File: src/rtl/prco_decoder_pipe.sv
`default_nettype none
// +------------------------------------------------------------------+
// | prco_decoder_pipe: valid/ready decode stage with RAW/WAW stall    |
// | Rev 1.0                                                          |
// +------------------------------------------------------------------+
module prco_decoder_pipe #(
  parameter int INSTR_W = 16,
  parameter int OP_W    = 5,
  parameter int SEL_W   = 3,
  parameter int IMM_W   = 8,
  parameter int SIMM_W  = 5
) (
  input  logic                   i_clk,
  input  logic                   i_reset,
  input  logic                   i_valid,
  input  logic [INSTR_W-1:0]     i_instr,
  output logic                   o_ready,
  output logic                   q_valid,
  input  logic                   i_ready,
  input  logic                   i_flush,
  input  logic                   i_wb_en,
  input  logic [SEL_W-1:0]       i_wb_sel,
  output logic [OP_W-1:0]        q_op,
  output logic [SEL_W-1:0]       q_seld,
  output logic [SEL_W-1:0]       q_sela,
  output logic [SEL_W-1:0]       q_selb,
  output logic [IMM_W-1:0]       q_imm,
  output logic [SIMM_W-1:0]      q_simm,
  output logic                   q_reg_we,
  output logic                   q_req_alu,
  output logic                   q_req_ram,
  output logic                   q_req_ram_we,
  output logic                   q_new_uart1_data,
  output logic                   q_halt,
  output logic                   o_stall,
  output logic [(2**SEL_W)-1:0]  o_busy
);

  localparam int c_nreg  = 2**SEL_W;
  localparam int c_d_lsb = INSTR_W - OP_W - SEL_W;
  localparam int c_a_lsb = c_d_lsb - SEL_W;
  localparam int c_b_lsb = c_a_lsb - SEL_W;

  localparam logic [c_nreg-1:0] c_one = c_nreg'(1);

  localparam logic [OP_W-1:0] c_op_nop   = OP_W'(0);
  localparam logic [OP_W-1:0] c_op_movi  = OP_W'(1);
  localparam logic [OP_W-1:0] c_op_mov   = OP_W'(2);
  localparam logic [OP_W-1:0] c_op_add   = OP_W'(3);
  localparam logic [OP_W-1:0] c_op_addi  = OP_W'(4);
  localparam logic [OP_W-1:0] c_op_lw    = OP_W'(5);
  localparam logic [OP_W-1:0] c_op_sw    = OP_W'(6);
  localparam logic [OP_W-1:0] c_op_cmp   = OP_W'(7);
  localparam logic [OP_W-1:0] c_op_jmp   = OP_W'(8);
  localparam logic [OP_W-1:0] c_op_write = OP_W'(9);

  logic [OP_W-1:0]   w_op;
  logic [SEL_W-1:0]  w_d;
  logic [SEL_W-1:0]  w_a;
  logic [SEL_W-1:0]  w_b;
  logic              w_we;
  logic              w_alu;
  logic              w_ram;
  logic              w_ram_we;
  logic              w_uart;
  logic              w_known;
  logic              w_src_d;
  logic              w_src_a;
  logic [c_nreg-1:0] w_clr;
  logic [c_nreg-1:0] w_set;
  logic [c_nreg-1:0] w_busy_eff;
  logic              w_inflight;
  logic              w_haz_d;
  logic              w_haz_a;
  logic              w_hazard;
  logic              w_accept;
  logic              w_hs;

  assign w_op = i_instr[INSTR_W-1 -: OP_W];
  assign w_d  = i_instr[c_d_lsb +: SEL_W];
  assign w_a  = i_instr[c_a_lsb +: SEL_W];
  assign w_b  = i_instr[c_b_lsb +: SEL_W];

  always_comb begin
    w_we     = 1'b0;
    w_alu    = 1'b0;
    w_ram    = 1'b0;
    w_ram_we = 1'b0;
    w_uart   = 1'b0;
    w_known  = 1'b1;
    w_src_d  = 1'b0;
    w_src_a  = 1'b0;
    case (w_op)
      c_op_nop:   ;
      c_op_movi:  begin w_we = 1'b1; w_alu = 1'b1; end
      c_op_mov:   begin w_we = 1'b1; w_alu = 1'b1; w_src_a = 1'b1; end
      c_op_add:   begin w_we = 1'b1; w_alu = 1'b1; w_src_d = 1'b1; w_src_a = 1'b1; end
      c_op_addi:  begin w_we = 1'b1; w_alu = 1'b1; w_src_d = 1'b1; end
      c_op_lw:    begin w_we = 1'b1; w_alu = 1'b1; w_ram = 1'b1; w_src_a = 1'b1; end
      c_op_sw:    begin
        w_alu = 1'b1; w_ram = 1'b1; w_ram_we = 1'b1; w_src_d = 1'b1; w_src_a = 1'b1;
      end
      c_op_cmp:   begin w_alu = 1'b1; w_src_d = 1'b1; w_src_a = 1'b1; end
      c_op_jmp:   w_we = 1'b1;
      c_op_write: begin w_uart = 1'b1; w_src_d = 1'b1; end
      default:    w_known = 1'b0;
    endcase
  end

  // A writeback in this cycle releases its register before the hazard check.
  assign w_clr      = i_wb_en ? (c_one << i_wb_sel) : '0;
  assign w_busy_eff = o_busy & ~w_clr;
  assign w_inflight = q_valid & q_reg_we;

  assign w_haz_d  = (w_src_d | w_we) &
                    (w_busy_eff[w_d] | (w_inflight & (q_seld == w_d)));
  assign w_haz_a  = w_src_a &
                    (w_busy_eff[w_a] | (w_inflight & (q_seld == w_a)));
  assign w_hazard = w_haz_d | w_haz_a;

  assign o_stall  = i_valid & w_hazard;
  assign o_ready  = !i_reset & !q_halt & !w_hazard & (!q_valid | i_ready);
  assign w_accept = i_valid & o_ready & !i_flush;
  assign w_hs     = q_valid & i_ready & !i_flush;
  assign w_set    = (w_hs & q_reg_we) ? (c_one << q_seld) : '0;

  always_ff @(posedge i_clk or posedge i_reset) begin
    if (i_reset) begin
      q_valid          <= 1'b0;
      q_op             <= '0;
      q_seld           <= '0;
      q_sela           <= '0;
      q_selb           <= '0;
      q_imm            <= '0;
      q_simm           <= '0;
      q_reg_we         <= 1'b0;
      q_req_alu        <= 1'b0;
      q_req_ram        <= 1'b0;
      q_req_ram_we     <= 1'b0;
      q_new_uart1_data <= 1'b0;
      q_halt           <= 1'b0;
      o_busy           <= '0;
    end else begin
      // Set is ORed in after the clear so a same-register set wins.
      o_busy <= (o_busy & ~w_clr) | w_set;
      if (w_accept) begin
        q_valid          <= 1'b1;
        q_op             <= w_op;
        q_seld           <= w_d;
        q_sela           <= w_a;
        q_selb           <= w_b;
        q_imm            <= i_instr[IMM_W-1:0];
        q_simm           <= i_instr[SIMM_W-1:0];
        q_reg_we         <= w_we;
        q_req_alu        <= w_alu;
        q_req_ram        <= w_ram;
        q_req_ram_we     <= w_ram_we;
        q_new_uart1_data <= w_uart;
        q_halt           <= q_halt | !w_known;
      end else if (w_hs || i_flush) begin
        q_valid <= 1'b0;
      end
    end
  end

endmodule
`default_nettype wire

File: config.mk
export PLATFORM = ihp-sg13g2
export DESIGN_NAME = prco_decoder_pipe
export DESIGN_NICKNAME = d
export VERILOG_FILES = /design/src/rtl/prco_decoder_pipe.sv
export SDC_FILE = /design/constraint.sdc
export NUM_CORES = 1
export LEC_CHECK = 0
export BUFFER_PORTS_ARGS = -buffer_cell sg13g2_buf_4
export CAP_MARGIN = 20
export CORE_ASPECT_RATIO = 1.2
export CORE_MARGIN = 25
export CORE_UTILIZATION = 43
export CTS_CLUSTER_SIZE = 5
export DETAILED_ROUTE_END_ITERATION = 16
export PLACE_DENSITY = 0.74
export SYNTH_ARGS = -nofsm -noshare
export SYNTH_HDL_FRONTEND = slang
export SYNTH_SLANG_ARGS = --single-unit
File: constraint.sdc
create_clock -name i_clk -period 1.2 [get_ports i_clk]
set_input_delay 0.12 -clock i_clk [delete_from_list [all_inputs] [get_ports i_clk]]
set_output_delay 0.12 -clock i_clk [all_outputs]
set_load 0.01 [all_outputs]
# [After elaboration in Yosys (flattened, before gate mapping)]
# Index checks and enable logic that the tools add are counted.
# Widths: inputs -> output; s select.
[classes] add_sub_neg=0 n_mul=0 div_mod_pow=0 order_cmp=2 eq_ne=11 shifts=2 muxes=16 bitwise_logic=23 reduce_logical=15
[op_table] operator="$eq 5x3->1 const B" n=4
[op_table] operator="$mux 8" n=2
[op_table] operator="$shl 1x3->8 const A" n=2
[op_table] operator="$and 1x1->1" n=14
[op_table] operator="$mux 1" n=12
[op_table] operator="$eq 5x2->1 const B" n=2
[op_table] operator="$eq 5x4->1 const B" n=2
[op_table] operator="$reduce_or 10->1" n=1
[op_table] operator="$reduce_or 5->1" n=2
[op_table] operator="$and 8x8->8" n=1
[op_table] operator="$lt 3x4->1 const B" n=2
[op_table] operator="$not 8->8" n=1
[op_table] operator="$or 8x8->8" n=1
[op_table] operator="$reduce_or 7->1" n=1
[op_table] operator="$bmux 1 s3" n=2
[op_table] operator="$eq 3x3->1" n=2
[op_table] operator="$logic_not 1->1" n=6
[op_table] operator="$or 1x1->1" n=6
[op_table] operator="$reduce_or 6->1" n=1
[op_table] operator="$eq 5x1->1 const B" n=1
[op_table] operator="$logic_not 5->1" n=1
[op_table] operator="$reduce_bool 2->1" n=1
[op_table] operator="$reduce_or 2->1" n=1
[op_table] operator="$logic_or 1x1->1" n=1
[word_totals] regBits=42 latchBits=0 mem_bits_rw=0 rom_bits=0 input_bits=25 out_inout_bits=44 wordCells=83 mem_count=0

# [Depth between registers and ports, before layout]
# Gate-level depths: netlist of run 1.
[depth] depth_word=15 mapped_depth=8 mapped_depth_nobuf=7

# [Worst setup path before layout of run 1]
# OpenSTA, ideal clock, no wires.
[synth_timing] path_type="input to register" from="input i_wb_sel[2]" to="register q_seld[0]" setup_ps=122 t_arrival_ps=1162 required_ps=1078 setup_slack_ps=-85 stages=8 n_path_buf=1 path_cell_list="nand2b_2 > o21ai_1 > mux4_1 > mux2_1 > a22oi_1 > nor2_2 > buf_8 > mux2_1"
[synth_between] elab_chain_len=14 elab_cells_between_ends=18 classes_between="1 x shift; 5 x mux; 11 x bitwise; 1 x reduce/logical"
[synth_lines] element="start, declared" line_no="22" source="input logic [SEL_W-1:0] i_wb_sel,"
[synth_lines] element="$shl 1x3->8 (*)" line_no="111" source="assign w_clr = i_wb_en ? (c_one << i_wb_sel) : '0;"
[synth_lines] element="$mux 8 (*)" line_no="111"
[synth_lines] element="$not 8->8 (*)" line_no="112" source="assign w_busy_eff = o_busy & ~w_clr;"
[synth_lines] element="$and 8x8->8 (*)" line_no="112"
[synth_lines] element="$bmux 1 s3 (on tied branches)" line_no="116, 118"
[synth_lines] element="$mux 1 (on tied branches)" line_no="116, 118"
[synth_lines] element="$or 1x1->1 (on tied branches)" line_no="116, 118"
[synth_lines] element="$and 1x1->1 (on tied branches)" line_no="115, 117"
[synth_lines] element="$or 1x1->1 (*)" line_no="119" source="assign w_hazard = w_haz_d | w_haz_a;"
[synth_lines] element="$logic_not 1->1 (*)" line_no="122" source="assign o_ready = !i_reset & !q_halt & !w_hazard & (!q_valid | i_ready);"
[synth_lines] element="$and 1x1->1 (*) (2 in a row)" line_no="122"
[synth_lines] element="$and 1x1->1 (*) (2 in a row)" line_no="123" source="assign w_accept = i_valid & o_ready & !i_flush;"
[synth_lines] element="end signal, assigned" line_no="149" source="q_seld <= w_d;"
[synth_lines] element="end, declared" line_no="24" source="output logic [SEL_W-1:0] q_seld,"
# Every way passes the cells marked *; elsewhere a longest branch is shown, timed or not. The select of a mux whose other input is x is not followed.
# A chain may end at the register's enable or synchronous reset.

# [Worst setup path after layout of run 1]
[layout_timing] from="register o_busy[0]" to="output o_ready"
[layout_between] elab_chain_len=9 elab_cells_between_ends=13 classes_between="4 x mux; 8 x bitwise; 1 x reduce/logical"
[layout_lines] element="start, declared" line_no="36" source="output logic [(2**SEL_W)-1:0] o_busy"
[layout_lines] element="start signal, assigned" line_no="145" source="o_busy <= (o_busy & ~w_clr) | w_set;"
[layout_lines] element="$and 8x8->8 (*)" line_no="112"
[layout_lines] element="$bmux 1 s3 (on tied branches)" line_no="116, 118"
[layout_lines] element="$mux 1 (on tied branches)" line_no="116, 118"
[layout_lines] element="$or 1x1->1 (on tied branches)" line_no="116, 118"
[layout_lines] element="$and 1x1->1 (on tied branches)" line_no="115, 117"
[layout_lines] element="$or 1x1->1 (*)" line_no="119"
[layout_lines] element="$logic_not 1->1 (*)" line_no="122"
[layout_lines] element="$and 1x1->1 (*) (2 in a row)" line_no="122"
[layout_lines] element="end, declared" line_no="17" source="output logic o_ready,"
# Marks and branches as above.

==> insert_results.sql, run 1 <==
INSERT INTO impl_metrics (metric_group, metric, value, unit) VALUES
('outcome', 'run_status', 'finished with violations', ''),
('outcome', 'violated_checks', 'setup timing', ''),
('sta', 'final_period_minus_worst_setup_slack', '1.326', 'ns'),
('worst_setup_path', 'maximum_fanout_along_the_worst_path', '3', ''),
('global_route', 'first_global_vias', '1553', ''),
('placement', 'port-buffer-count', '68', ''),
('synthesis', 'synth.cell_area', '2972', 'sq um'),
('worst_setup_path', 'cp.arrival', '1.21', 'ns'),
('sta', 'min_period_over_period', '110.5', '%'),
('global_route', 'grt_max_degree', '9', ''),
('floorplan', 'row_count', '23', ''),
('route', 'route.detailed.drc', '0', ''),
('pwr', 'seq_pwr_share', '52.8', '%'),
('sta', 'worst_slew_pin_slew', '0.2329', 'ns'),
('route', 'ant_nets', '0', ''),
('layout', 'syn_to_final_growth', '51.40', '%'),
('floorplan', 'dieArea', '17760', 'sq um'),
('synthesis', 'yosysTopAreaCell', 'dfrbpq_1', ''),
('sta', 'max-slew-margin-rel', '90.71', '%'),
('layout', 'insertedDiodeCount', '0', ''),
('synthesis', 'yosysSeqAreaShare', '51.10', '%'),
('pwr', 'p_leak', '169.9', 'nW'),
('sta', 'fmax', '753.9', 'MHz'),
('clocking', 'ctsLongestPathBuffers', '2', ''),
('synthesis', 'yosys_warnings', '1', ''),
('global_route', 'initial_antenna_violation_count', '0', ''),
('route', 'detailedRoute.firstIterationViolations', '87', ''),
('synthesis', 'netlist_top_cells_area', 'dfrbpq_1 51%, mux2_1 13%, o21ai_1 6.7%', ''),
('route', 'postRouteWirelength', '7992', 'um'),
('pwr', 'power.clock.fraction', '16.4', '%'),
('layout', 'post_route_cells_drive_above_1_share', '39.92', '%'),
('floorplan', 'taps', '0', ''),
('route', 'detail_route.first_pass.iterations', '4', ''),
('route', 'post_drt_via_cell_ratio', '5.776', ''),
('clocking', 'clock_slew_at_the_register_clock_pins_of_the_worst_setup_and_hold_paths', '0.04', 'ns'),
('pwr', 'comb_power_share', '30.8', '%'),
('sta', 'finalClockSkew', '0.007577', 'ns'),
('sta', 'final-setup-viol-count', '24', ''),
('synthesis', 'syn_inst', '151', ''),
('global_route', 'grt_pass1_wl', '11320', 'um'),
('sta', 'setup_repair_after_global_routing_missed_its_margin', 'yes', ''),
('flow_run', 'timing.max_cap.violations', '0', ''),
('worst_hold_path', 'hp-class', 'input port to register', ''),
('sta', 'max_fanout_violation_count', '0', ''),
('pwr', 'max-vdd-ir-drop', '10.67', 'mV'),
('layout', 'most-common-layout-cells', '76 x buf_4, 38 x buf_1, 25 x dfrbpq_1', ''),
('sta', 'timing_hold_violations_final', '0', ''),
('worst_setup_path', 'setup.worst_path.start_class', 'register', ''),
('clocking', 'clkLatencyLatePin', '0.22', 'ns'),
('floorplan', 'die_h', '141.1', 'um'),
('worst_setup_path', 'worst_ep_required_time', '1.08', 'ns'),
('worst_setup_path', 'category_of_the_worst_setup_path_capture_point', 'output port', ''),
('global_route', 'grt_overflow', '0', ''),
('route', 'vias', '1519', ''),
('clocking', 'ctsHtreeMaxLevel', '3', ''),
('sta', 'fin_ws', '-0.1264', 'ns'),
('clocking', 'cts_buffers', '9', ''),
('clocking', 'cts_num_sinks', '31', ''),
('route', 'routed_wire_per_std_cell', '30.39', 'um'),
('synthesis', 'yosys_register_bits', '31', ''),
('floorplan', 'core', '6552', 'sq um'),
('pwr', 'switching_part_of_the_total_power', '22.97', '%'),
('synthesis', 'syn_area_per_cell', '19.68', 'sq um'),
('floorplan', 'floorplan.die.width', '125.9', 'um'),
('route', 'metal3_wl_post_dr', '3186', 'um'),
('clocking', 'clock_tree_from_tritoncts', 'built', ''),
('pwr', 'power_report.internal_total', '2.733', 'mW'),
('placement', 'globalplace.congestion', '0.5495', ''),
('route', 'routed-wl-metal4', '253', 'um'),
('layout', 'layout.cells.most_common', 'buf_4', ''),
('floorplan', 'starting_density_of_the_core', '45.36', '%');
==> final cells by class <==
type                    instances  area [sq um]  share of cell area (%)
flip-flops and latches         31          1530                   33.99
multi-input cells             100          1308                   29.07
repair buffers                111          1457                   32.38
clock buffers                  14         166.9                   3.710
inverters                       6         32.66                  0.7258
clock inverters                 1         5.443                  0.1210
==> flip-flops by register name (all words and copies together), names as in the netlist, 2 cells and up <==
signal	count
q_op	5
o_busy	8
q_sela	3
q_seld	3
q_imm	3
q_selb	2
==> power by group through the flow <==
stage	combinational [mW]	sequential (mW)	clock, mW
2_1_floorplan	0.389	1.91	0
3_3_place_gp	1.03	1.88	0
3_5_place_dp	1.05	1.89	0
4_1_cts	1.10	1.88	0.592
5_1_grt	1.18	1.90	0.637
6_report	1.09	1.87	0.581
==> worst paths after layout <==
check                                 from        end  slack (ns)  depth (start not counted)
worst max register to register   o_busy[6]   q_imm[4]       -0.10                          9
min in group asynchronous          i_reset   q_reg_we        0.26                          2
worst min register to register     q_op[3]    q_op[3]        0.31                          2
worst max-delay path             o_busy[0]    o_ready       -0.13                          8
worst min-delay path            i_instr[3]  q_selb[1]         0.1                          2
max in group asynchronous          i_reset  q_sela[2]        0.64                          3
==> Yosys cell counts (all sizes together) <==
cell type and instances:
a21oi 4, and2 3, nor3 5, xnor2 7
or3 1, mux4 4, o21ai 22, a22oi 1
buf 14, nor2 7, nand2 6, inv 6
and3 1, a21o 4, or2 3, dfrbpq 31
nand2b 7, nand4 2, mux2 21, nor2b 2
==> through the flow <==
stage	hold WS (ns)	total power, mW	std cells	area [sq um]
final	0.09636	3.548	263	4500
after global routing	0.07291	3.713	263	4500
after CTS	0.08575	3.568	261	4443
after detailed placement	0.3010	2.944	234	4046
after global placement	0.2896	2.905	234	4046
after floorplan	0.2408	2.299	151	2976
==> worst max-delay path: stages (launching register included) <==
cell and delay (ns):
dfrbpq_2 0.19, o21ai_1 0.07, mux4_1 0.20, mux2_1 0.10, buf_1 0.08, a21oi_2 0.07, buf_2 0.09, nor3_2 0.07
buf_4 0.12
==> per-layer routing <==
layer	part of all wire, %	up-vias	GRT usage (%)
Metal1	-	772	-
Metal2	57	700	16.59
Metal3	40	45	8.736
Metal4	3.2	2	0
Metal5	0.16	-	0
==> repair_timing <==
action	in CTS	in global routing
cloned	0	0
resized for setup	18	10
setup buffers	13	7
setup endpoints to repair	20	24
pin swaps	5	6
==> logic make-up after synthesis <==
kind of cell | count (synthesis) | share of synthesized area (%)
AOI/OAI and AO/OA | 31 | 10.07
muxes | 25 | 17.95
buffers and inverters | 20 | 5.861
and+or+nand+nor | 37 | 11.60
DFF | 31 | 51.10
xor gates and xnor gates | 7 | 3.419
Note: power is estimated with default switching activity, not from simulation.
==> inputs of run 2 (changes only) <==
--- a/config.mk
+++ b/config.mk
@@ -9,10 +9,9 @@
 export CAP_MARGIN = 20
 export CORE_ASPECT_RATIO = 1.2
 export CORE_MARGIN = 25
-export CORE_UTILIZATION = 43
+export CORE_UTILIZATION = 30
 export CTS_CLUSTER_SIZE = 5
 export DETAILED_ROUTE_END_ITERATION = 16
-export PLACE_DENSITY = 0.74
 export SYNTH_ARGS = -nofsm -noshare
 export SYNTH_HDL_FRONTEND = slang
 export SYNTH_SLANG_ARGS = --single-unit
==> run 2 against run 1 <==
Effect of this change:
- the run still ends with setup timing unresolved
- setup slack worse by 0.019 ns
- register-to-register slack worse by 0.03 ns
- clock-buffer cell count is 1 higher
- critical path depth stayed put
- maximum frequency is 1.4% lower
- global-route usage is 1.6 points lower
- routed wire length is 10% lower
- critical endpoint is now o_stall
- largest cell class unchanged
==> insert_results.sql, run 2 (synthesis gave the netlist of run 1 again) <==
INSERT INTO impl_metrics (metric_group, metric, value, unit) VALUES
('worst_setup_path', 'cp.arrival', '1.23', 'ns'),
('route', 'routed_wire_per_std_cell', '27.03', 'um'),
('route', 'ant_nets', '0', ''),
('pwr', 'power_per_cell_area', '791.7', 'nW/um^2'),
('worst_setup_path', 'crit-reg2reg-capture', 'q_sela[2]', ''),
('route', 'detailedRoute.firstIterationViolations', '94', ''),
('floorplan', 'io_pins', '69', ''),
('route', 'post_drt_via_cell_ratio', '5.342', ''),
('floorplan', 'die_h', '159.0', 'um'),
('clocking', 'cts_buffers', '9', ''),
('global_route', 'grt_overflow', '0', ''),
('worst_hold_path', 'hold_depth', '2', ''),
('sta', 'finalMaxSlewViolations', '0', ''),
('layout', 'final_net_count', '286', ''),
('global_route', 'initial_antenna_violation_count', '0', ''),
('worst_setup_path', 'cpMaxStageDelayCell', 'mux4_1', ''),
('worst_setup_path', 'reg2reg_depth', '8', ''),
('sta', 'worst_slew_pin_slew', '0.2357', 'ns'),
('sta', 'max_fanout_violation_count', '0', ''),
('clocking', 'clockRootBuffer', 'buf_4', ''),
('layout', 'largest-register', 'o_busy', ''),
('global_route', 'grt_use_metal2', '11.62', '%'),
('worst_setup_path', 'category_of_the_worst_setup_path_capture_point', 'output port', ''),
('pwr', 'max-vdd-ir-drop', '9.436', 'mV'),
('route', 'metal3_wl_post_dr', '3214', 'um'),
('placement', 'dpl.hpwl', '5932', 'um'),
('route', 'routed-wl-metal4', '63', 'um'),
('worst_setup_path', 'cp_slowest_stage_delay', '0.21', 'ns'),
('global_route', 'grt_pass1_wl', '10670', 'um'),
('layout', 'multi_input_gate_area_in_the_final_layout', '1297', 'sq um'),
('layout', 'count_of_placed_standard_cells_in_the_final_layout_fillers_left_out', '266', ''),
('layout', 'layout.cells.most_common', 'buf_4', ''),
('route', 'detail_route.first_pass.iterations', '4', ''),
('layout', 'most-common-layout-cells', '77 x buf_4, 41 x buf_1, 27 x dfrbpq_1', ''),
('worst_setup_path', 'rr_startpoint', 'o_busy[7]', ''),
('layout', 'syn_to_final_growth', '48.90', '%'),
('placement', 'globalplace.congestion', '0.5594', ''),
('worst_setup_path', 'crit_chain', 'o21ai_1 > mux4_1 > mux2_1 > buf_2 > a21oi_2 > nor2_2 > nor2_2 > buf_8', ''),
('floorplan', 'row_count', '28', ''),
('sta', 'setup_repair_after_global_routing_missed_its_margin', 'yes', ''),
('route', 'postRouteWirelength', '7190', 'um'),
('layout', 'final.fill_count', '576', ''),
('floorplan', 'taps', '0', ''),
('sta', 'min_period_over_period', '112.1', '%'),
('global_route', 'grt_max_degree', '9', ''),
('floorplan', 'dieArea', '22400', 'sq um'),
('global_route', 'grt_use_metal4', '0', '%'),
('worst_hold_path', 'worst_min_path_start', 'i_instr[3]', ''),
('layout', 'insertedDiodeCount', '0', ''),
('global_route', 'globalRoutemetal3Util', '6.803', '%'),
('sta', 'fin_ws', '-0.1458', 'ns'),
('placement', 'port-buffer-count', '68', ''),
('sta', 'final_period_minus_worst_setup_slack', '1.346', 'ns'),
('worst_hold_path', 'worstHoldEndpoint', 'q_selb[1]', ''),
('floorplan', 'starting_density_of_the_core', '31.12', '%'),
('sta', 'final-setup-viol-count', '22', ''),
('global_route', 'first_global_vias', '1512', ''),
('route', 'vias', '1421', ''),
('global_route', 'busiest_layer', 'Metal2', ''),
('placement', 'dp_cells', '244', ''),
('outcome', 'run_status', 'finished with violations', ''),
('floorplan', 'core', '9551', 'sq um'),
('clocking', 'cts_hold_buffers', '0', ''),
('route', 'route.detailed.drc', '0', ''),
('clocking', 'clkLatencyLatePin', '0.22', 'ns'),
('worst_setup_path', 'worst_path_most_repeated_cell', 'nor2_2', ''),
('layout', 'largest_registers', 'o_busy: 8 flops, q_op: 5 flops', ''),
('clocking', 'clock_slew_at_the_register_clock_pins_of_the_worst_setup_and_hold_paths', '0.04', 'ns'),
('flow_run', 'timing.max_cap.violations', '0', ''),
('floorplan', 'floorplan.die.width', '140.9', 'um'),
('sta', 'max-slew-margin-rel', '90.60', '%'),
('clocking', 'ctsHtreeMaxLevel', '3', ''),
('worst_hold_path', 'hp-class', 'input port to register', ''),
('layout', 'flip_flop_count_of_the_largest_register_after_layout', '8', ''),
('clocking', 'cts_num_sinks', '31', ''),
('worst_setup_path', 'maximum_fanout_along_the_worst_path', '3', ''),
('worst_setup_path', 'setup.worst_path.start_class', 'register', ''),
('sta', 'finalClockSkew', '0.007607', 'ns'),
('worst_setup_path', 'reg2reg_setup_slack', '-0.13', 'ns'),
('global_route', 'groute.usage.overall', '4.482', '%'),
('sta', 'fmax', '743.1', 'MHz'),
('pwr', 'p_leak', '354.1', 'nW'),
('layout', 'post_route_cells_drive_above_1_share', '37.97', '%'),
('clocking', 'clock_tree_from_tritoncts', 'built', ''),
('worst_setup_path', 'timing_worst_setup_path_type', 'register to output port', ''),
('outcome', 'violated_checks', 'setup timing', ''),
('clocking', 'ctsLongestPathBuffers', '2', ''),
('worst_setup_path', 'worst_ep_required_time', '1.08', 'ns'),
('route', 'wl_metal2', '3913', 'um'),
('layout', 'layout.area.seq', '1526', 'sq um'),
('sta', 'setup-tns-final', '-2.393', 'ns'),
('sta', 'timing_hold_violations_final', '0', '');
==> run 2: cell count changes in the layout (fill, tap and decap cells not counted), moves of 2 or more <==
cell / change
dfrbpq_2: -2
buf_1: +3
buf_16: -2
dfrbpq_1: +2
buf_2: +2
==> run 2: metal layers <==
| layer | vias to the layer above | share of wire, % |
|---|---|---|
| Metal3 | 16 | 45 |
| Metal1 | 777 | - |
| Metal2 | 628 | 54 |
| Metal4 | 0 | 0.88 |
| Metal5 | - | 0 |
==> run 2: how the worst max path moves through the flow <==
stage                start        end  slack [ns]  cells after the start
6_report         o_busy[7]    o_stall       -0.15                      8
5_1_grt          o_busy[2]    o_stall       -0.25                      8
4_1_cts          o_busy[7]    o_stall       -0.16                      8
3_5_place_dp   i_wb_sel[2]   q_imm[4]       -0.26                      9
3_3_place_gp   i_wb_sel[2]    q_op[1]       -0.21                      9
2_1_floorplan  i_wb_sel[2]  q_seld[1]       -0.08                      8
==> run 2: through the flow <==
stage	setup WS, ns	instance area (sq um)	util (%)	hold WS [ns]	power (mW)
4_1_cts	-0.1587	4405	46.12	0.08971	3.552
3_5_place_dp	-0.2558	4121	43.14	0.2969	2.926
3_3_place_gp	-0.2060	4121	43.14	0.2969	2.919
6_report	-0.1458	4425	46.33	0.09821	3.504
2_1_floorplan	-0.08047	2976	-	0.2408	2.299
5_1_grt	-0.2500	4425	46.33	0.07221	3.684
==> run 2: what timing repair did <==
action                     in CTS  in global routing
resized for setup              13                  3
setup buffers                   4                  2
pin swaps                       4                  3
setup endpoints to repair      21                 24
==> run 2: area by class of cell <==
type / count / area share (%)
Timing Repair Buffer: 113 / 31.41
Clock buffer: 15 / 3.936
Multi-Input combinational cell: 100 / 29.32
Clock inverter: 1 / 0.1230
Sequential cell: 31 / 34.48
Inverter: 6 / 0.7380
==> run 2: report_power, final <==
| part | total, mW | internal, mW | switching [mW] |
|---|---|---|---|
| Combinational | 1.03 | 0.654 | 0.379 |
| Sequential | 1.87 | 1.74 | 0.136 |
| Clock | 0.598 | 0.333 | 0.265 |
==> run 2: critical path: cells and delay by family, from the launching register on <==
family | cells | cell delay, ns
and+or+nand+nor | 2 | 0.11
DFF | 1 | 0.20
muxes | 2 | 0.35
buffers and inverters | 2 | 0.17
AOI/OAI and AO/OA | 2 | 0.19
